File: src/rtl/mp_sub_pkg.sv
// ============================================================================
// Module : mp_sub_pkg
// Brief  : Shared types and sizing for the multi-precision subtract sequencer.
// Rev    : 1.0
// ============================================================================
`default_nettype none

package mp_sub_pkg;

  localparam int WORD_W_DEF    = 32;
  localparam int MAX_WORDS_DEF = 8;

  typedef enum logic [1:0] {
    S_IDLE  = 2'd0,
    S_RUN   = 2'd1,
    S_FLUSH = 2'd2
  } state_t;

  // Count fields must hold MAX_WORDS itself, not just MAX_WORDS-1.
  function automatic int cnt_width(input int max_words);
    return $clog2(max_words) + 1;
  endfunction

endpackage

`default_nettype wire

File: src/rtl/mp_sub_sequencer_stage.sv
// ============================================================================
// Module : sub_word_stage
// Brief  : Registered word subtract with borrow, plus output hold/load logic.
// Rev    : 1.0
// ============================================================================
`default_nettype none

module sub_word_stage
  import mp_sub_pkg::*;
#(
  parameter int WORD_W = WORD_W_DEF
) (
  input  logic              clk,
  input  logic              rst,
  input  logic              load,
  input  logic [WORD_W-1:0] a,
  input  logic [WORD_W-1:0] b,
  input  logic              borrow_in,
  input  logic              last_in,
  input  logic              out_ready,
  output logic              borrow_out,
  output logic              out_valid,
  output logic [WORD_W-1:0] out_diff,
  output logic              out_last,
  output logic              out_borrow
);

  // One extra bit exposes the borrow as the sign of the wide difference.
  logic [WORD_W:0] wide_diff;

  assign wide_diff  = {1'b0, a} - {1'b0, b} - {{WORD_W{1'b0}}, borrow_in};
  assign borrow_out = wide_diff[WORD_W];

  always_ff @(posedge clk or posedge rst) begin
    if (rst) begin
      out_valid  <= 1'b0;
      out_diff   <= '0;
      out_last   <= 1'b0;
      out_borrow <= 1'b0;
    end else if (load) begin
      out_valid  <= 1'b1;
      out_diff   <= wide_diff[WORD_W-1:0];
      out_last   <= last_in;
      out_borrow <= last_in & borrow_out;
    end else if (out_valid && out_ready) begin
      out_valid  <= 1'b0;
      out_last   <= 1'b0;
      out_borrow <= 1'b0;
    end
  end

endmodule

`default_nettype wire

File: src/rtl/mp_sub_sequencer.sv
// ============================================================================
// Module : mp_sub_sequencer
// Brief  : Multi-word subtract sequencer: command, operand stream, diff stream.
// Rev    : 1.0
// ============================================================================
`default_nettype none

module mp_sub_sequencer
  import mp_sub_pkg::*;
#(
  parameter int WORD_W    = WORD_W_DEF,
  parameter int MAX_WORDS = MAX_WORDS_DEF,
  parameter int CNT_W     = cnt_width(MAX_WORDS)
) (
  input  logic              clk,
  input  logic              rst,
  input  logic              cmd_valid,
  output logic              cmd_ready,
  input  logic [CNT_W-1:0]  cmd_nwords,
  input  logic              cmd_borrow_in,
  input  logic              in_valid,
  output logic              in_ready,
  input  logic [WORD_W-1:0] in_a,
  input  logic [WORD_W-1:0] in_b,
  output logic              out_valid,
  input  logic              out_ready,
  output logic [WORD_W-1:0] out_diff,
  output logic              out_last,
  output logic              out_borrow,
  output logic              busy,
  output logic              err
);

  state_t             state;
  state_t             state_next;
  logic [CNT_W-1:0]   count;
  logic [CNT_W-1:0]   idx;
  logic               chain;
  logic               chain_next;
  logic               cmd_legal;
  logic               cmd_take;
  logic               word_take;
  logic               word_last;

  assign cmd_ready = (state == S_IDLE);
  assign busy      = (state != S_IDLE);
  assign cmd_legal = (cmd_nwords != '0) && (cmd_nwords <= CNT_W'(MAX_WORDS));
  assign cmd_take  = cmd_ready && cmd_valid;
  // Stall input in the same cycle the output register cannot drain.
  assign in_ready  = (state == S_RUN) && (!out_valid || out_ready);
  assign word_take = in_valid && in_ready;
  assign word_last = (idx == count - CNT_W'(1));

  always_ff @(posedge clk or posedge rst) begin
    if (rst) state <= S_IDLE;
    else     state <= state_next;
  end

  always_comb begin
    state_next = state;
    case (state)
      S_IDLE:  if (cmd_take && cmd_legal) state_next = S_RUN;
      S_RUN:   if (word_take && word_last) state_next = S_FLUSH;
      S_FLUSH: if (out_valid && out_ready && out_last) state_next = S_IDLE;
      default: state_next = S_IDLE;
    endcase
  end

  always_ff @(posedge clk or posedge rst) begin
    if (rst) begin
      count <= '0;
      idx   <= '0;
      chain <= 1'b0;
      err   <= 1'b0;
    end else begin
      err <= cmd_take && !cmd_legal;
      if (cmd_take && cmd_legal) begin
        count <= cmd_nwords;
        idx   <= '0;
        chain <= cmd_borrow_in;
      end else if (word_take) begin
        idx   <= idx + CNT_W'(1);
        chain <= chain_next;
      end
    end
  end

  sub_word_stage #(
    .WORD_W (WORD_W)
  ) u_stage (
    .clk        (clk),
    .rst        (rst),
    .load       (word_take),
    .a          (in_a),
    .b          (in_b),
    .borrow_in  (chain),
    .last_in    (word_last),
    .out_ready  (out_ready),
    .borrow_out (chain_next),
    .out_valid  (out_valid),
    .out_diff   (out_diff),
    .out_last   (out_last),
    .out_borrow (out_borrow)
  );

endmodule

`default_nettype wire

File: config.mk
export PLATFORM = ihp-sg13g2
export DESIGN_NAME = mp_sub_sequencer
export DESIGN_NICKNAME = d
export VERILOG_FILES = /design/src/rtl/mp_sub_pkg.sv /design/src/rtl/mp_sub_sequencer_stage.sv /design/src/rtl/mp_sub_sequencer.sv
export SDC_FILE = /design/constraint.sdc
export NUM_CORES = 1
export LEC_CHECK = 0
export BUFFER_PORTS_ARGS = -buffer_cell sg13g2_buf_2
export CAP_MARGIN = 20
export CELL_PAD_IN_SITES_DETAIL_PLACEMENT = 0
export CELL_PAD_IN_SITES_GLOBAL_PLACEMENT = 1
export CORE_MARGIN = 22
export CORE_UTILIZATION = 46
export DETAILED_ROUTE_END_ITERATION = 8
export PLACE_DENSITY_LB_ADDON = 0.15
export SLEW_MARGIN = 20
export SYNTH_ARGS = -nofsm -noshare
export SYNTH_HDL_FRONTEND = slang
export SYNTH_SLANG_ARGS = --single-unit
File: constraint.sdc
create_clock -name clk -period 3.15 [get_ports clk]
set_clock_uncertainty 0.05 [all_clocks]
set_input_delay 0.315 -clock clk [delete_from_list [all_inputs] [get_ports clk]]
set_output_delay 0.315 -clock clk [all_outputs]
set_load 0.01 [all_outputs]
==> results.md, run 1 <==
| Parameter | Value |
|:---|:---|
| Sum Neg Setup Slack | 0 ns |
| Maximum buffer depth of the clock tree | 2 |
| Cell count after placement | 747 |
| IR Drop Worst-Case VDD | 2940 uV |
| Remaining global-route overflow | 0 |
| HP Class | input pin to register |
| Setup repair after global routing missed its margin | no |
| Initial cell density of the core | 0.465 |
| Gr busiest metal | Metal2 |
| GP Congestion | 0.531 |
| Global-route wire length before repair | 28,200 um |
| Vias in the first global route | 4,609 |
| Number of iterations in the first detailed-routing pass | 4 |
| Post-CTS resize count | 0 |
| Cell area reported after detailed placement | 0.00901 mm2 |
| Main area contributors after synthesis | sg13g2_dfrbpq_1 28%, sg13g2_xnor2_1 9.8%, sg13g2_o21ai_1 9.0% |
| Quantity of hold-fixing buffers added after cts | 0 |
| Clock Root Buffer | sg13g2_buf_4 |
| Non-filler cells, final | 757 |
| Via count | 4,531 |
| Data arrival at the endpoint of the critical path | 2.26 ns |
| Post-layout instance area | 0.00915 mm2 |
| Worst-path fanout max | 6 |
| CP Capture Type | register |
| Total CTS buffers | 9 |
| Number of different library cells in the post-synthesis netlist | 35 |
| Antenna violations before repair | 0 |
| Total half-perimeter wirelength after legalization and detailed placement | 15,100 um |
| Outcome | completed |
| Shortest clock period the worst path allows after layout | 2.20 ns |
| CTS tree | built |
| Worst slew slack as a fraction of its limit | 0.840 |
| Top-area cell type share of the netlist area | 0.281 |
| Startpoint of the most critical hold path | cmd_nwords[3] |
| Final cycle utilization of the critical path | 0.698 |
| # setup viols final | 0 |
| Overall die height | 177 um |
| Maximum number of pins on one net before global-route repair | 9 |
| Smallest hold slack | 0.228 ns |
| Final nets | 832 |
| Overall die width | 177 um |
| Proportion of synthesized chip area in sequential cells | 0.281 |
| Share of post-route cells with drive strength above 1 | 0.170 |
| Cell count after synthesis | 646 |
| Remaining number of nets flagged by the antenna check after routing | 0 |
| Clock latency on the worst-skew pair | 0.23 ns |
| Pin slew with the least headroom to its limit | 0.402 ns |
| Power per cell area | 268 mW/mm2 |
| Core region area | 0.0176 mm2 |
| Residual DRC count | 0 |
| Number of max-slew violations in the final report | 0 |
| Total number of clock tree sinks | 47 |
| Crit path launch type | input pin |
| Number of H-tree levels | 3 |
| Achievable frequency | 455 MHz |
| Worst setup path category | input pin to register |
| Static Leak | 564 nW |
| Utilization after layout | 0.520 |
| Count of input and output buffers | 112 |
| Total number of placement rows | 35 |
| Number of max-fanout violations in the final report | 0 |
| Total length of routed wires | 17,800 um |
| Global-route usage over all layers | 0.0753 |
| Cell type with the largest total area after synthesis | sg13g2_dfrbpq_1 |
| Die area | 0.0315 mm2 |
| Max-cap check violation count | 0 |
| Register bit total from synthesis | 47 |
| GR Util Metal2 | 0.198 |
| Clock-pin slew of the registers on the worst-case setup and hold paths | 0.05 ns |
| Worst reg2reg path startpoint | chain |
| Number of warnings issued by yosys | 1 |
| Metal4 track demand over resource | 0 |
| Area growth, synth to finish | 11.8% |
| Number of hold-slack violations in the final timing report | 0 |
| Synthesized area | 0.00818 mm2 |
| Number of tap cells inserted | 0 |
| DR vias/cell | 5.99 |
| Synth Area per Inst | 12.7 um2 |
| Routed WL per cell | 23.5 um |
| I/O pin cnt | 113 |
| Launching instance or port of the critical path | in_b[14] |
| Ant diodes | 0 |
| Grt Metal3 use | 0.114 |
| Syn_nets | 720 |
| Post CTS Setup Buffer Count | 0 |
| Required time of the critical path | 3.21 ns |
| Number of DRC markers after the initial detailed-route iteration | 176 |
[metrics by stage]
stage | worst slack, ns | total power [mW]
2_1_floorplan | 1.16 | 1.87
3_3_place_gp | 0.823 | 2.22
3_5_place_dp | 0.727 | 2.24
4_1_cts | 0.956 | 2.48
5_1_grt | 0.736 | 2.62
6_report | 0.950 | 2.45
[cell usage after synthesis, drive strengths merged]
cell and number:
o21ai 81, a21oi 48, or4 4, nor2b 44, nor2 42, and4 1
nor3 16, and2 11, a221oi 15, xor2 18, nand4 2, xnor2 55
mux2 10, nand2 79, nand3 20, nor4 9, nand3b 5, and3 2
a21o 12, dlygate4sd2 1, or2 9, dfrbpq 47, inv 33, buf 33
nand2b 39, a22oi 10
[routing by layer]
metal / up-vias / wire length (um) / share of wire
Metal1: 2442 / - / -
Metal2: 2031 / 9860 / 0.55
Metal3: 58 / 7680 / 0.43
Metal4: 0 / 235 / 0.013
Metal5: - / 0 / 0
[kinds of logic (layout without fill, tap and decap cells)]
logic type,after synthesis,count (layout),share of synthesized area
multiplexers,10,10,0.0222
AO/OA/AOI/OAI,166,166,0.204
XOR/XNOR,73,73,0.129
buffers and inverters,67,178,0.0654
flip-flops,47,47,0.281
AND/OR/NAND/NOR,283,283,0.298
[path summary, 6_finish.rpt]
path | end | slack, ns | depth (start not counted)
setup / recovery | chain | 0.95 | 12
hold / removal | count[3] | 0.23 | 3
setup reg to reg | u_stage.out_diff[18] | 1.03 | 11
hold reg to reg | u_stage.out_diff[14] | 0.24 | 2
max in group asynchronous | err | 1.84 | 5
min in group asynchronous | u_stage.out_diff[26] | 0.42 | 2
[area by class of cell]
type	instances	area (um2)
Multi-Input combinational cell	532	5350
Sequential cell	47	2300
Clock inverter	1	5.44
Clock buffer	9	131
Inverter	33	180
Timing Repair Buffer	135	1180
Fill cell	1090	8440
[registers in the layout, indices dropped and copies added, names as in the netlist]
name,cells
err,1
u_stage.out_borrow,1
count,4
u_stage.out_last,1
idx,4
u_stage.out_diff,32
state,2
u_stage.out_valid,1
chain,1
[power breakdown]
group | internal (mW) | switching, mW | total, mW
sequential | 1.18 | 0.119 | 1.29
clock | 0.106 | 0.135 | 0.242
combinational | 0.417 | 0.499 | 0.916
[cells in the final DEF (no fill, tap or decap)]
| cell type | netlist | final |
|---|---|---|
| sg13g2_nand2b_1 | 39 | 39 |
| sg13g2_and2_1 | 11 | 11 |
| sg13g2_or2_1 | 9 | 9 |
| sg13g2_nand4_1 | 2 | 2 |
| sg13g2_nor3_2 | 1 | 1 |
| sg13g2_nor2b_1 | 42 | 42 |
| sg13g2_nand2_2 | 1 | 1 |
| sg13g2_nand3b_1 | 5 | 5 |
| sg13g2_a21o_1 | 11 | 11 |
| sg13g2_and3_1 | 2 | 2 |
| sg13g2_buf_2 | 10 | 112 |
| sg13g2_a21oi_1 | 45 | 45 |
| sg13g2_mux2_1 | 10 | 10 |
| sg13g2_a21o_2 | 1 | 1 |
| sg13g2_nor3_1 | 15 | 15 |
| sg13g2_xnor2_1 | 55 | 55 |
| sg13g2_or4_1 | 4 | 4 |
| sg13g2_buf_4 | 4 | 9 |
| sg13g2_nand2_1 | 78 | 78 |
| sg13g2_inv_1 | 33 | 34 |
| sg13g2_a22oi_1 | 10 | 10 |
| sg13g2_nor2b_2 | 2 | 2 |
| sg13g2_nor4_1 | 9 | 9 |
| sg13g2_a221oi_1 | 15 | 15 |
| sg13g2_and4_1 | 1 | 1 |
| sg13g2_o21ai_1 | 81 | 81 |
| sg13g2_a21oi_2 | 3 | 3 |
| sg13g2_buf_1 | 17 | 23 |
| sg13g2_xor2_1 | 18 | 18 |
| sg13g2_nand3_1 | 20 | 20 |
| sg13g2_dfrbpq_1 | 47 | 47 |
| sg13g2_nor2_1 | 42 | 42 |
[worst max-delay path, stage by stage]
cell,delay (ns)
sg13g2_buf_2,0.09
sg13g2_xnor2_1,0.21
sg13g2_xnor2_1,0.16
sg13g2_or2_1,0.13
sg13g2_a21o_1,0.14
sg13g2_or2_1,0.12
sg13g2_a221oi_1,0.12
sg13g2_nor3_2,0.13
sg13g2_a221oi_1,0.37
sg13g2_o21ai_1,0.15
sg13g2_a221oi_1,0.23
sg13g2_o21ai_1,0.09
No activity file was read; power rests on OpenSTA's default activity.
==> run 2: changes to the inputs <==
--- a/config.mk
+++ b/config.mk
@@ -5,12 +5,13 @@
 export SDC_FILE = /design/constraint.sdc
 export NUM_CORES = 1
 export LEC_CHECK = 0
+export ABC_AREA = 1
 export BUFFER_PORTS_ARGS = -buffer_cell sg13g2_buf_2
 export CAP_MARGIN = 20
 export CELL_PAD_IN_SITES_DETAIL_PLACEMENT = 0
 export CELL_PAD_IN_SITES_GLOBAL_PLACEMENT = 1
 export CORE_MARGIN = 22
-export CORE_UTILIZATION = 46
+export CORE_UTILIZATION = 37
 export DETAILED_ROUTE_END_ITERATION = 8
 export PLACE_DENSITY_LB_ADDON = 0.15
 export SLEW_MARGIN = 20
==> constraint.sdc (replaced) <==
create_clock -name clk -period 1.9 [get_ports clk]
set_clock_uncertainty 0.05 [all_clocks]
set_input_delay 0.19 -clock clk [delete_from_list [all_inputs] [get_ports clk]]
set_output_delay 0.19 -clock clk [all_outputs]
set_load 0.01 [all_outputs]
==> run 2 against run 1 <==
Compared with the run above: the flow now finishes with violations (negative setup slack); sequential share of layout area increased by 1.5 points; clock power up 58%; hold slack got worse by 0.12 ns; critical path type is now register to register; largest cell class unchanged; setup slack got worse by 1.5 ns; combinational power up 79%; highest routed layer unchanged; sequential power rose by 65%; die area about the same.
==> results.md, run 2 <==
| Parameter | Value | Change |
|:---|:---|:---|
| Outcome | finished with violations |  |
| Failing checks | negative setup slack |  |
| Number of warnings issued by yosys | 1 | unchanged |
| Main area contributors after synthesis | sg13g2_dfrbpq_1 35%, sg13g2_xnor2_1 9.7%, sg13g2_nand2_1 7.8% |  |
| Share of post-route cells with drive strength above 1 | 0.257 | +0.0863 |
| Routed WL per cell | 19.4 um | -17% |
| Die area | 0.0315 mm2 | about the same |
| Remaining global-route overflow | 0 | unchanged |
| Global-route wire length before repair | 22,200 um | -21% |
| End of the worst register-to-register path | u_stage.out_diff[1] |  |
| Global-route usage over all layers | 0.0607 | -0.0146 |
| Top-area cell type share of the netlist area | 0.350 | +0.0685 |
| Power per cell area | 481 mW/mm2 | +79% |
| Achievable frequency | 410 MHz |  |
| Leading registers by flop count | u_stage.out_diff x32, count x4, idx x4 |  |
| Total CTS buffers | 9 | unchanged |
| IR Drop Worst-Case VDD | 6830 uV | +130% |
| Total length of routed wires | 14,300 um | -19% |
| Post-route Metal2 wirelength | 8200 um | -17% |
| Crit path largest cell delay | 0.21 ns | -0.16 ns |
| Leading cell type in the layout, fill and taps excluded | sg13g2_buf_2 |  |
| Clock Root Buffer | sg13g2_buf_4 |  |
| Data arrival at the endpoint of the critical path | 2.50 ns | +0.24 ns |
| Number of different library cells in the post-synthesis netlist | 28 | -20% |
| Leading register cell type out of synthesis | sg13g2_dfrbpq_1 |  |
| Required time of the critical path | 1.96 ns | -1.25 ns |
| Via count | 3,722 | -18% |
| Metal3 Routed Length | 5780 um | -25% |
| Worst reg2reg path startpoint | chain |  |
| Slowest-stage cell, CP | sg13g2_dfrbpq_2 |  |
| Overall die width | 177 um | about the same |
| Synth Area per Inst | 13.1 um2 | +3.3% |
| Initial cell density of the core | 0.374 | -0.0911 |
| Register bit total from synthesis | 47 | unchanged |
| Setup repair after global routing missed its margin | yes |  |
| Core region area | 0.0176 mm2 | unchanged |
| Area growth, synth to finish | 31.1% |  |
| Number of tap cells inserted | 0 | unchanged |
| Most instantiated library cell after synthesis | sg13g2_nand2_1 |  |
| Clock latency on the worst-skew pair | 0.23 ns | about the same |
| Pin slew with the least headroom to its limit | 0.286 ns | -0.116 ns |
| Hold-critical path endpoint | count[0] |  |
| Remaining number of nets flagged by the antenna check after routing | 0 | unchanged |
| Total number of placement rows | 35 | unchanged |
| Clock-pin slew of the registers on the worst-case setup and hold paths | 0.05 ns | about the same |
| Synth cell count leaders | 71 x sg13g2_nand2_1, 67 x sg13g2_nor2_1, 47 x sg13g2_dfrbpq_1 |  |
| GP Congestion | 0.516 | -2.7% |
| Ant diodes | 0 | unchanged |
| Post-route worst setup slack | -0.538 ns | -1.49 ns |
| HP Class | input pin to register |  |
| Final nets | 815 | -2.0% |
| Most used cells in the layout excluding fill and tap cells | 119 x sg13g2_buf_2, 113 x sg13g2_buf_1, 66 x sg13g2_nor2_1 |  |
| Number of max-slew violations in the final report | 0 | unchanged |
| Cell count after synthesis | 503 | -22% |
| Vias in the first global route | 3,825 | -17% |
| I/O pin cnt | 113 | unchanged |
| Total half-perimeter wirelength after legalization and detailed placement | 11,700 um | -22% |
| Metal4 layer wire length in the routed design | 367 um | +56% |
| Maximum buffer depth of the clock tree | 2 | unchanged |
| Crit path launch type | register |  |
| Number of max-fanout violations in the final report | 0 | unchanged |
| Number of iterations in the first detailed-routing pass | 4 | unchanged |
| CP Capture Type | register |  |
| Residual DRC count | 0 | unchanged |
| Quantity of hold-fixing buffers added after cts | 0 | unchanged |
| Startpoint of the most critical hold path | cmd_nwords[0] |  |
| Proportion of synthesized chip area in sequential cells | 0.350 | +0.0685 |
| Total number of clock tree sinks | 47 | unchanged |
| Post-layout instance area | 0.00863 mm2 | -5.7% |
| DR vias/cell | 5.03 | -16% |
| Worst R2R Path Depth | 29 | +18 |
| Top sig layer | Metal4 |  |
| Maximum number of pins on one net before global-route repair | 9 | unchanged |
| Synthesized area | 0.00658 mm2 | -20% |
| # setup viols final | 13 | +13 |
| Final cycle utilization of the critical path | 1.28 |  |
| Smallest hold slack | 0.112 ns | -0.116 ns |
| Max-cap check violation count | 0 | unchanged |
| Flop2flop setup slack | -0.54 ns | -1.57 ns |
| Number of hold-slack violations in the final timing report | 0 | unchanged |
| Number of DRC markers after the initial detailed-route iteration | 109 | -38% |
| Cell area reported after detailed placement | 0.00813 mm2 | -9.8% |
| Syn_nets | 577 | -20% |
| Worst slew slack as a fraction of its limit | 0.886 | +0.0462 |
| Worst-path fanout max | 3 | -3 |
| Number of cells on the worst hold path | 2 | -1 |
| Antenna violations before repair | 0 | unchanged |
| Overall die height | 177 um | about the same |
| CTS tree | built |  |
| Number of H-tree levels | 3 | unchanged |
| Cell type with the largest total area after synthesis | sg13g2_dfrbpq_1 |  |
| Static Leak | 594 nW | +5.4% |
| Shortest clock period the worst path allows after layout | 2.44 ns |  |
| Max reg flops | 32 | unchanged |
| Most Frequent Cell on Critical Path | sg13g2_buf_1 |  |
| Worst setup path category | register to register |  |
| Count of input and output buffers | 112 | unchanged |
| Register bank with the most flops | u_stage.out_diff |  |
## run 2: cell type report
cell class | instances | area (um2)
clock buffer | 9 | 131
clock inverter | 1 | 5.44
fill | 1120 | 8960
inverter | 40 | 220
multi-input combinational | 409 | 4020
sequential | 47 | 2300
timing repair buffer | 234 | 1950
## run 2: critical path, delay by kind of cell, from the launching register on
| kind | cells | cell delay [ns] |
|---|---|---|
| simple gates | 3 | 0.24 |
| xor+xnor | 1 | 0.11 |
| buf+inv | 23 | 1.60 |
| flops | 1 | 0.21 |
| compound gates | 2 | 0.12 |
## run 2: power breakdown
group          switching [mW]  internal, mW
clock                   0.207         0.176
combinational           0.852         0.785
sequential              0.173          1.95
total                    1.23          2.91
## run 2: cell families (layout without fill, tap and decap cells)
group	after synthesis	count (layout)	share of synthesized area
XOR/XNOR	62	62	0.137
flip-flops	47	47	0.350
AND/OR/NAND/NOR	265	265	0.343
multiplexers	6	6	0.0165
AO/OA/AOI/OAI	76	76	0.110
buffers and inverters	47	284	0.0436
## run 2: what timing repair did
item	in CTS	in global routing
resized for setup	2	11
endpoints found under the setup margin	12	19
pin swaps	0	4
setup buffers	35	30
cloned	0	0
## run 2: worst max path at each step
stage	from	to	slack, ns	cells past startpoint
2_1_floorplan	in_a[3]	u_stage.out_borrow	-0.21	31
4_1_cts	chain	chain	-0.30	33
6_report	chain	u_stage.out_diff[1]	-0.54	29
5_1_grt	chain	u_stage.out_diff[1]	-0.67	29
3_5_place_dp	in_a[4]	chain	-0.39	33
3_3_place_gp	in_b[0]	chain	-0.35	34
## run 2: stage by stage
stage	setup WS (ns)	util	TNS (ns)	total power, mW	cells
after floorplan	-0.206	-	-1.21	3.04	503
after global placement	-0.355	0.462	-2.91	3.68	687
after global routing	-0.673	0.491	-7.32	4.44	740
after CTS	-0.305	0.484	-3.00	4.15	731
final	-0.538	0.491	-3.52	4.15	740
after detailed placement	-0.390	0.462	-3.24	3.71	687
## run 2: layer usage
layer   global-route usage  up-vias
Metal1                   -     2120
Metal2               0.162     1549
Metal3              0.0894       53
Metal4                   0        0
Metal5                   0        -
==> run 3: changes to the inputs <==
--- a/config.mk
+++ b/config.mk
@@ -6,13 +6,13 @@
 export NUM_CORES = 1
 export LEC_CHECK = 0
 export ABC_AREA = 1
-export BUFFER_PORTS_ARGS = -buffer_cell sg13g2_buf_2
 export CAP_MARGIN = 20
-export CELL_PAD_IN_SITES_DETAIL_PLACEMENT = 0
+export CELL_PAD_IN_SITES_DETAIL_PLACEMENT = 1
 export CELL_PAD_IN_SITES_GLOBAL_PLACEMENT = 1
 export CORE_MARGIN = 22
-export CORE_UTILIZATION = 37
+export CORE_UTILIZATION = 43
 export DETAILED_ROUTE_END_ITERATION = 8
+export DONT_BUFFER_PORTS = 1
 export PLACE_DENSITY_LB_ADDON = 0.15
 export SLEW_MARGIN = 20
 export SYNTH_ARGS = -nofsm -noshare
==> run 3 against run 2 <==
Compared with the run above: global-route usage up 1.5 points; setup slack better by 0.12 ns; cell area down 11%; highest routed layer unchanged; largest power group unchanged; non-clock buffer count down 105; sequential share of layout area up 3.3 points; the run still ends with negative setup slack unresolved.
==> results.md, run 3 (synthesized netlist as in run 2, its figures left out) <==
| Parameter | Value | Change |
|:---|:---|:---|
| Gate power share | 0.323 | -0.072 |
| PnR Total Power | 3.94 mW | -5.0% |
| Residual DRC count | 0 | unchanged |
| Data arrival at the endpoint of the critical path | 2.36 ns | -0.14 ns |
| Total number of placement rows | 32 | -8.6% |
| Crit path largest cell delay | 0.21 ns | about the same |
| Fraction of power spent switching nets | 0.308 | +0.0104 |
| Worst-path fanout max | 3 | unchanged |
| Final cycle utilization of the critical path | 1.22 | -0.0624 |
| CTS tree | built |  |
| CP Capture Type | register |  |
| Crit path launch type | register |  |
| Vias in the first global route | 3,782 | -1.1% |
| Total half-perimeter wirelength after legalization and detailed placement | 11,900 um | +1.0% |
| GP Congestion | 0.517 | +0.15% |
| Initial cell density of the core | 0.441 | +0.0669 |
| Overall die width | 168 um | -5.4% |
| Antenna violations before repair | 0 | unchanged |
| Remaining global-route overflow | 0 | unchanged |
| Number of tap cells inserted | 0 | unchanged |
| Register bank with the most flops | u_stage.out_diff |  |
| Flop2flop setup slack | -0.42 ns | +0.12 ns |
| Slowest-stage cell, CP | sg13g2_dfrbpq_2 |  |
| Die area | 0.0281 mm2 | -11% |
| I/O pin cnt | 113 | unchanged |
| Ant diodes | 0 | unchanged |
| Area growth, synth to finish | 16.6% |  |
| Number of max-slew violations in the final report | 0 | unchanged |
| Core region area | 0.0149 mm2 | -15% |
| Setup repair after global routing missed its margin | yes |  |
| Share of post-route cells with drive strength above 1 | 0.132 | -0.124 |
| Worst slew slack as a fraction of its limit | 0.890 | +0.00370 |
| Maximum number of pins on one net before global-route repair | 9 | unchanged |
| Achievable frequency | 431 MHz | +5.1% |
| Total length of routed wires | 15,400 um | +7.5% |
| Design internal power | 2.73 mW | -6.4% |
| Remaining number of nets flagged by the antenna check after routing | 0 | unchanged |
| Shortest clock period the worst path allows after layout | 2.32 ns | -0.119 ns |
| Number of iterations in the first detailed-routing pass | 4 | unchanged |
| Clk network pwr share | 0.097 | +0.005 |
| Sum Neg Setup Slack | -5.45 ns | -1.94 ns |
| HP Class | input pin to register |  |
| Global-route wire length before repair | 24,400 um | +9.7% |
| Required time of the critical path | 1.94 ns | -0.02 ns |
| Routed WL per cell | 24.3 um | +25% |
| Final nets | 710 | -13% |
| # setup viols final | 17 | +4 |
| Clock latency on the worst-skew pair | 0.23 ns | about the same |
| Clock Root Buffer | sg13g2_buf_4 |  |
| Global-route usage over all layers | 0.0756 | +0.0149 |
| Number of H-tree levels | 3 | unchanged |
| Count of input and output buffers | 0 | -100% |
| Sequential share of power | 0.580 | +0.067 |
| Power per cell area | 514 mW/mm2 | +6.9% |
| Cell area reported after detailed placement | 0.00697 mm2 | -14% |
| Number of DRC markers after the initial detailed-route iteration | 135 | +24% |
| Static Leak | 414 nW | -30% |
| Overall die height | 168 um | -5.4% |
| Via count | 3,447 | -7.4% |
| IR Drop Worst-Case VDD | 5720 uV | -16% |
| Most used cells in the layout excluding fill and tap cells | 117 x sg13g2_buf_1, 66 x sg13g2_nor2_1, 62 x sg13g2_nand2_1 |  |
| DR vias/cell | 5.43 | +7.9% |
| Most Frequent Cell on Critical Path | sg13g2_nand2_2 |  |
| Max-cap check violation count | 0 | unchanged |
| Leading registers by flop count | u_stage.out_diff x32, count x4, idx x4 |  |
| Outcome | finished with violations |  |
| Total number of clock tree sinks | 47 | unchanged |
| Leading cell type in the layout, fill and taps excluded | sg13g2_buf_1 |  |
| Failing checks | negative setup slack |  |
| Worst setup timing slack at the placement stage | -0.380 ns | +0.0105 ns |
| Maximum buffer depth of the clock tree | 2 | unchanged |
| Clock-pin slew of the registers on the worst-case setup and hold paths | 0.05 ns | about the same |
| Quantity of hold-fixing buffers added after cts | 0 | unchanged |
| Max reg flops | 32 | unchanged |
| Smallest hold slack | 0.0404 ns | -0.0719 ns |
| Number of hold-slack violations in the final timing report | 0 | unchanged |
| Total CTS buffers | 9 | unchanged |
| Switching power total | 1.21 mW | -1.6% |
| Number of max-fanout violations in the final report | 0 | unchanged |
| Post-layout instance area | 0.00767 mm2 | -11% |
| Worst setup path category | register to register |  |
| Pin slew with the least headroom to its limit | 0.276 ns | -0.00927 ns |
| Post-route worst setup slack | -0.420 ns | +0.119 ns |
==> run 3: cell count changes in the layout (fill, tap and decap cells not counted), sizes merged <==
cell | before | now
buf | 243 | 138
==> run 3: timing repair <==
item | CTS | global route
endpoints found under the hold margin | 0 | 0
setup buffers | 95 | 27
gates resized for setup | 2 | 19
pin swaps | 5 | 8
setup endpoints to repair | 12 | 21
==> run 3: critical path, delay by kind of cell, from the launching register on <==
kind                      cells  cell delay, ns
and+or+nand+nor              21            1.06
xor gates and xnor gates      1            0.10
DFF                           1            0.21
buffers and inverters         7            0.48
AOI/OAI and AO/OA             3            0.28
==> run 3: final cells by class <==
class / instances / area (um2)
Timing Repair Buffer: 129 / 978
Inverter: 40 / 220
Multi-Input combinational cell: 409 / 4040
Clock buffer: 9 / 131
Fill cell: 1138 / 7250
Clock inverter: 1 / 5.44
Sequential cell: 47 / 2300
==> run 3: final timing paths <==
path                          startpoint              endpoint  depth (start not counted)
max                                chain  u_stage.out_diff[21]                         32
min                        cmd_nwords[2]              count[2]                          1
max reg2reg                        chain  u_stage.out_diff[21]                         32
min reg2reg                       idx[1]                idx[1]                          2
max in group asynchronous            rst              state[1]                          3
min in group asynchronous            rst  u_stage.out_diff[25]                          1
==> run 3: through the flow <==
stage,std cells,util
floorplan,503,-
global placement,556,0.467
detailed placement,556,0.467
CTS,661,0.523
global route,635,0.514
finish,635,0.514
==> run 3: power groups by stage <==
stage / Sequential [mW] / Combinational (mW) / Clock (mW)
finish: 2.29 / 1.27 / 0.383
global route: 2.34 / 1.44 / 0.430
CTS: 2.31 / 1.26 / 0.398
detailed placement: 2.32 / 1.10 / 0
global placement: 2.32 / 1.06 / 0
floorplan: 2.17 / 0.867 / 0
==> run 3: metal layers <==
layer / vias up / wire, um / global-route usage
Metal5: - / 0 / 0
Metal2: 1503 / 9540 / 0.216
Metal3: 37 / 5650 / 0.0981
Metal4: 0 / 233 / 0.00321
Metal1: 1907 / - / -
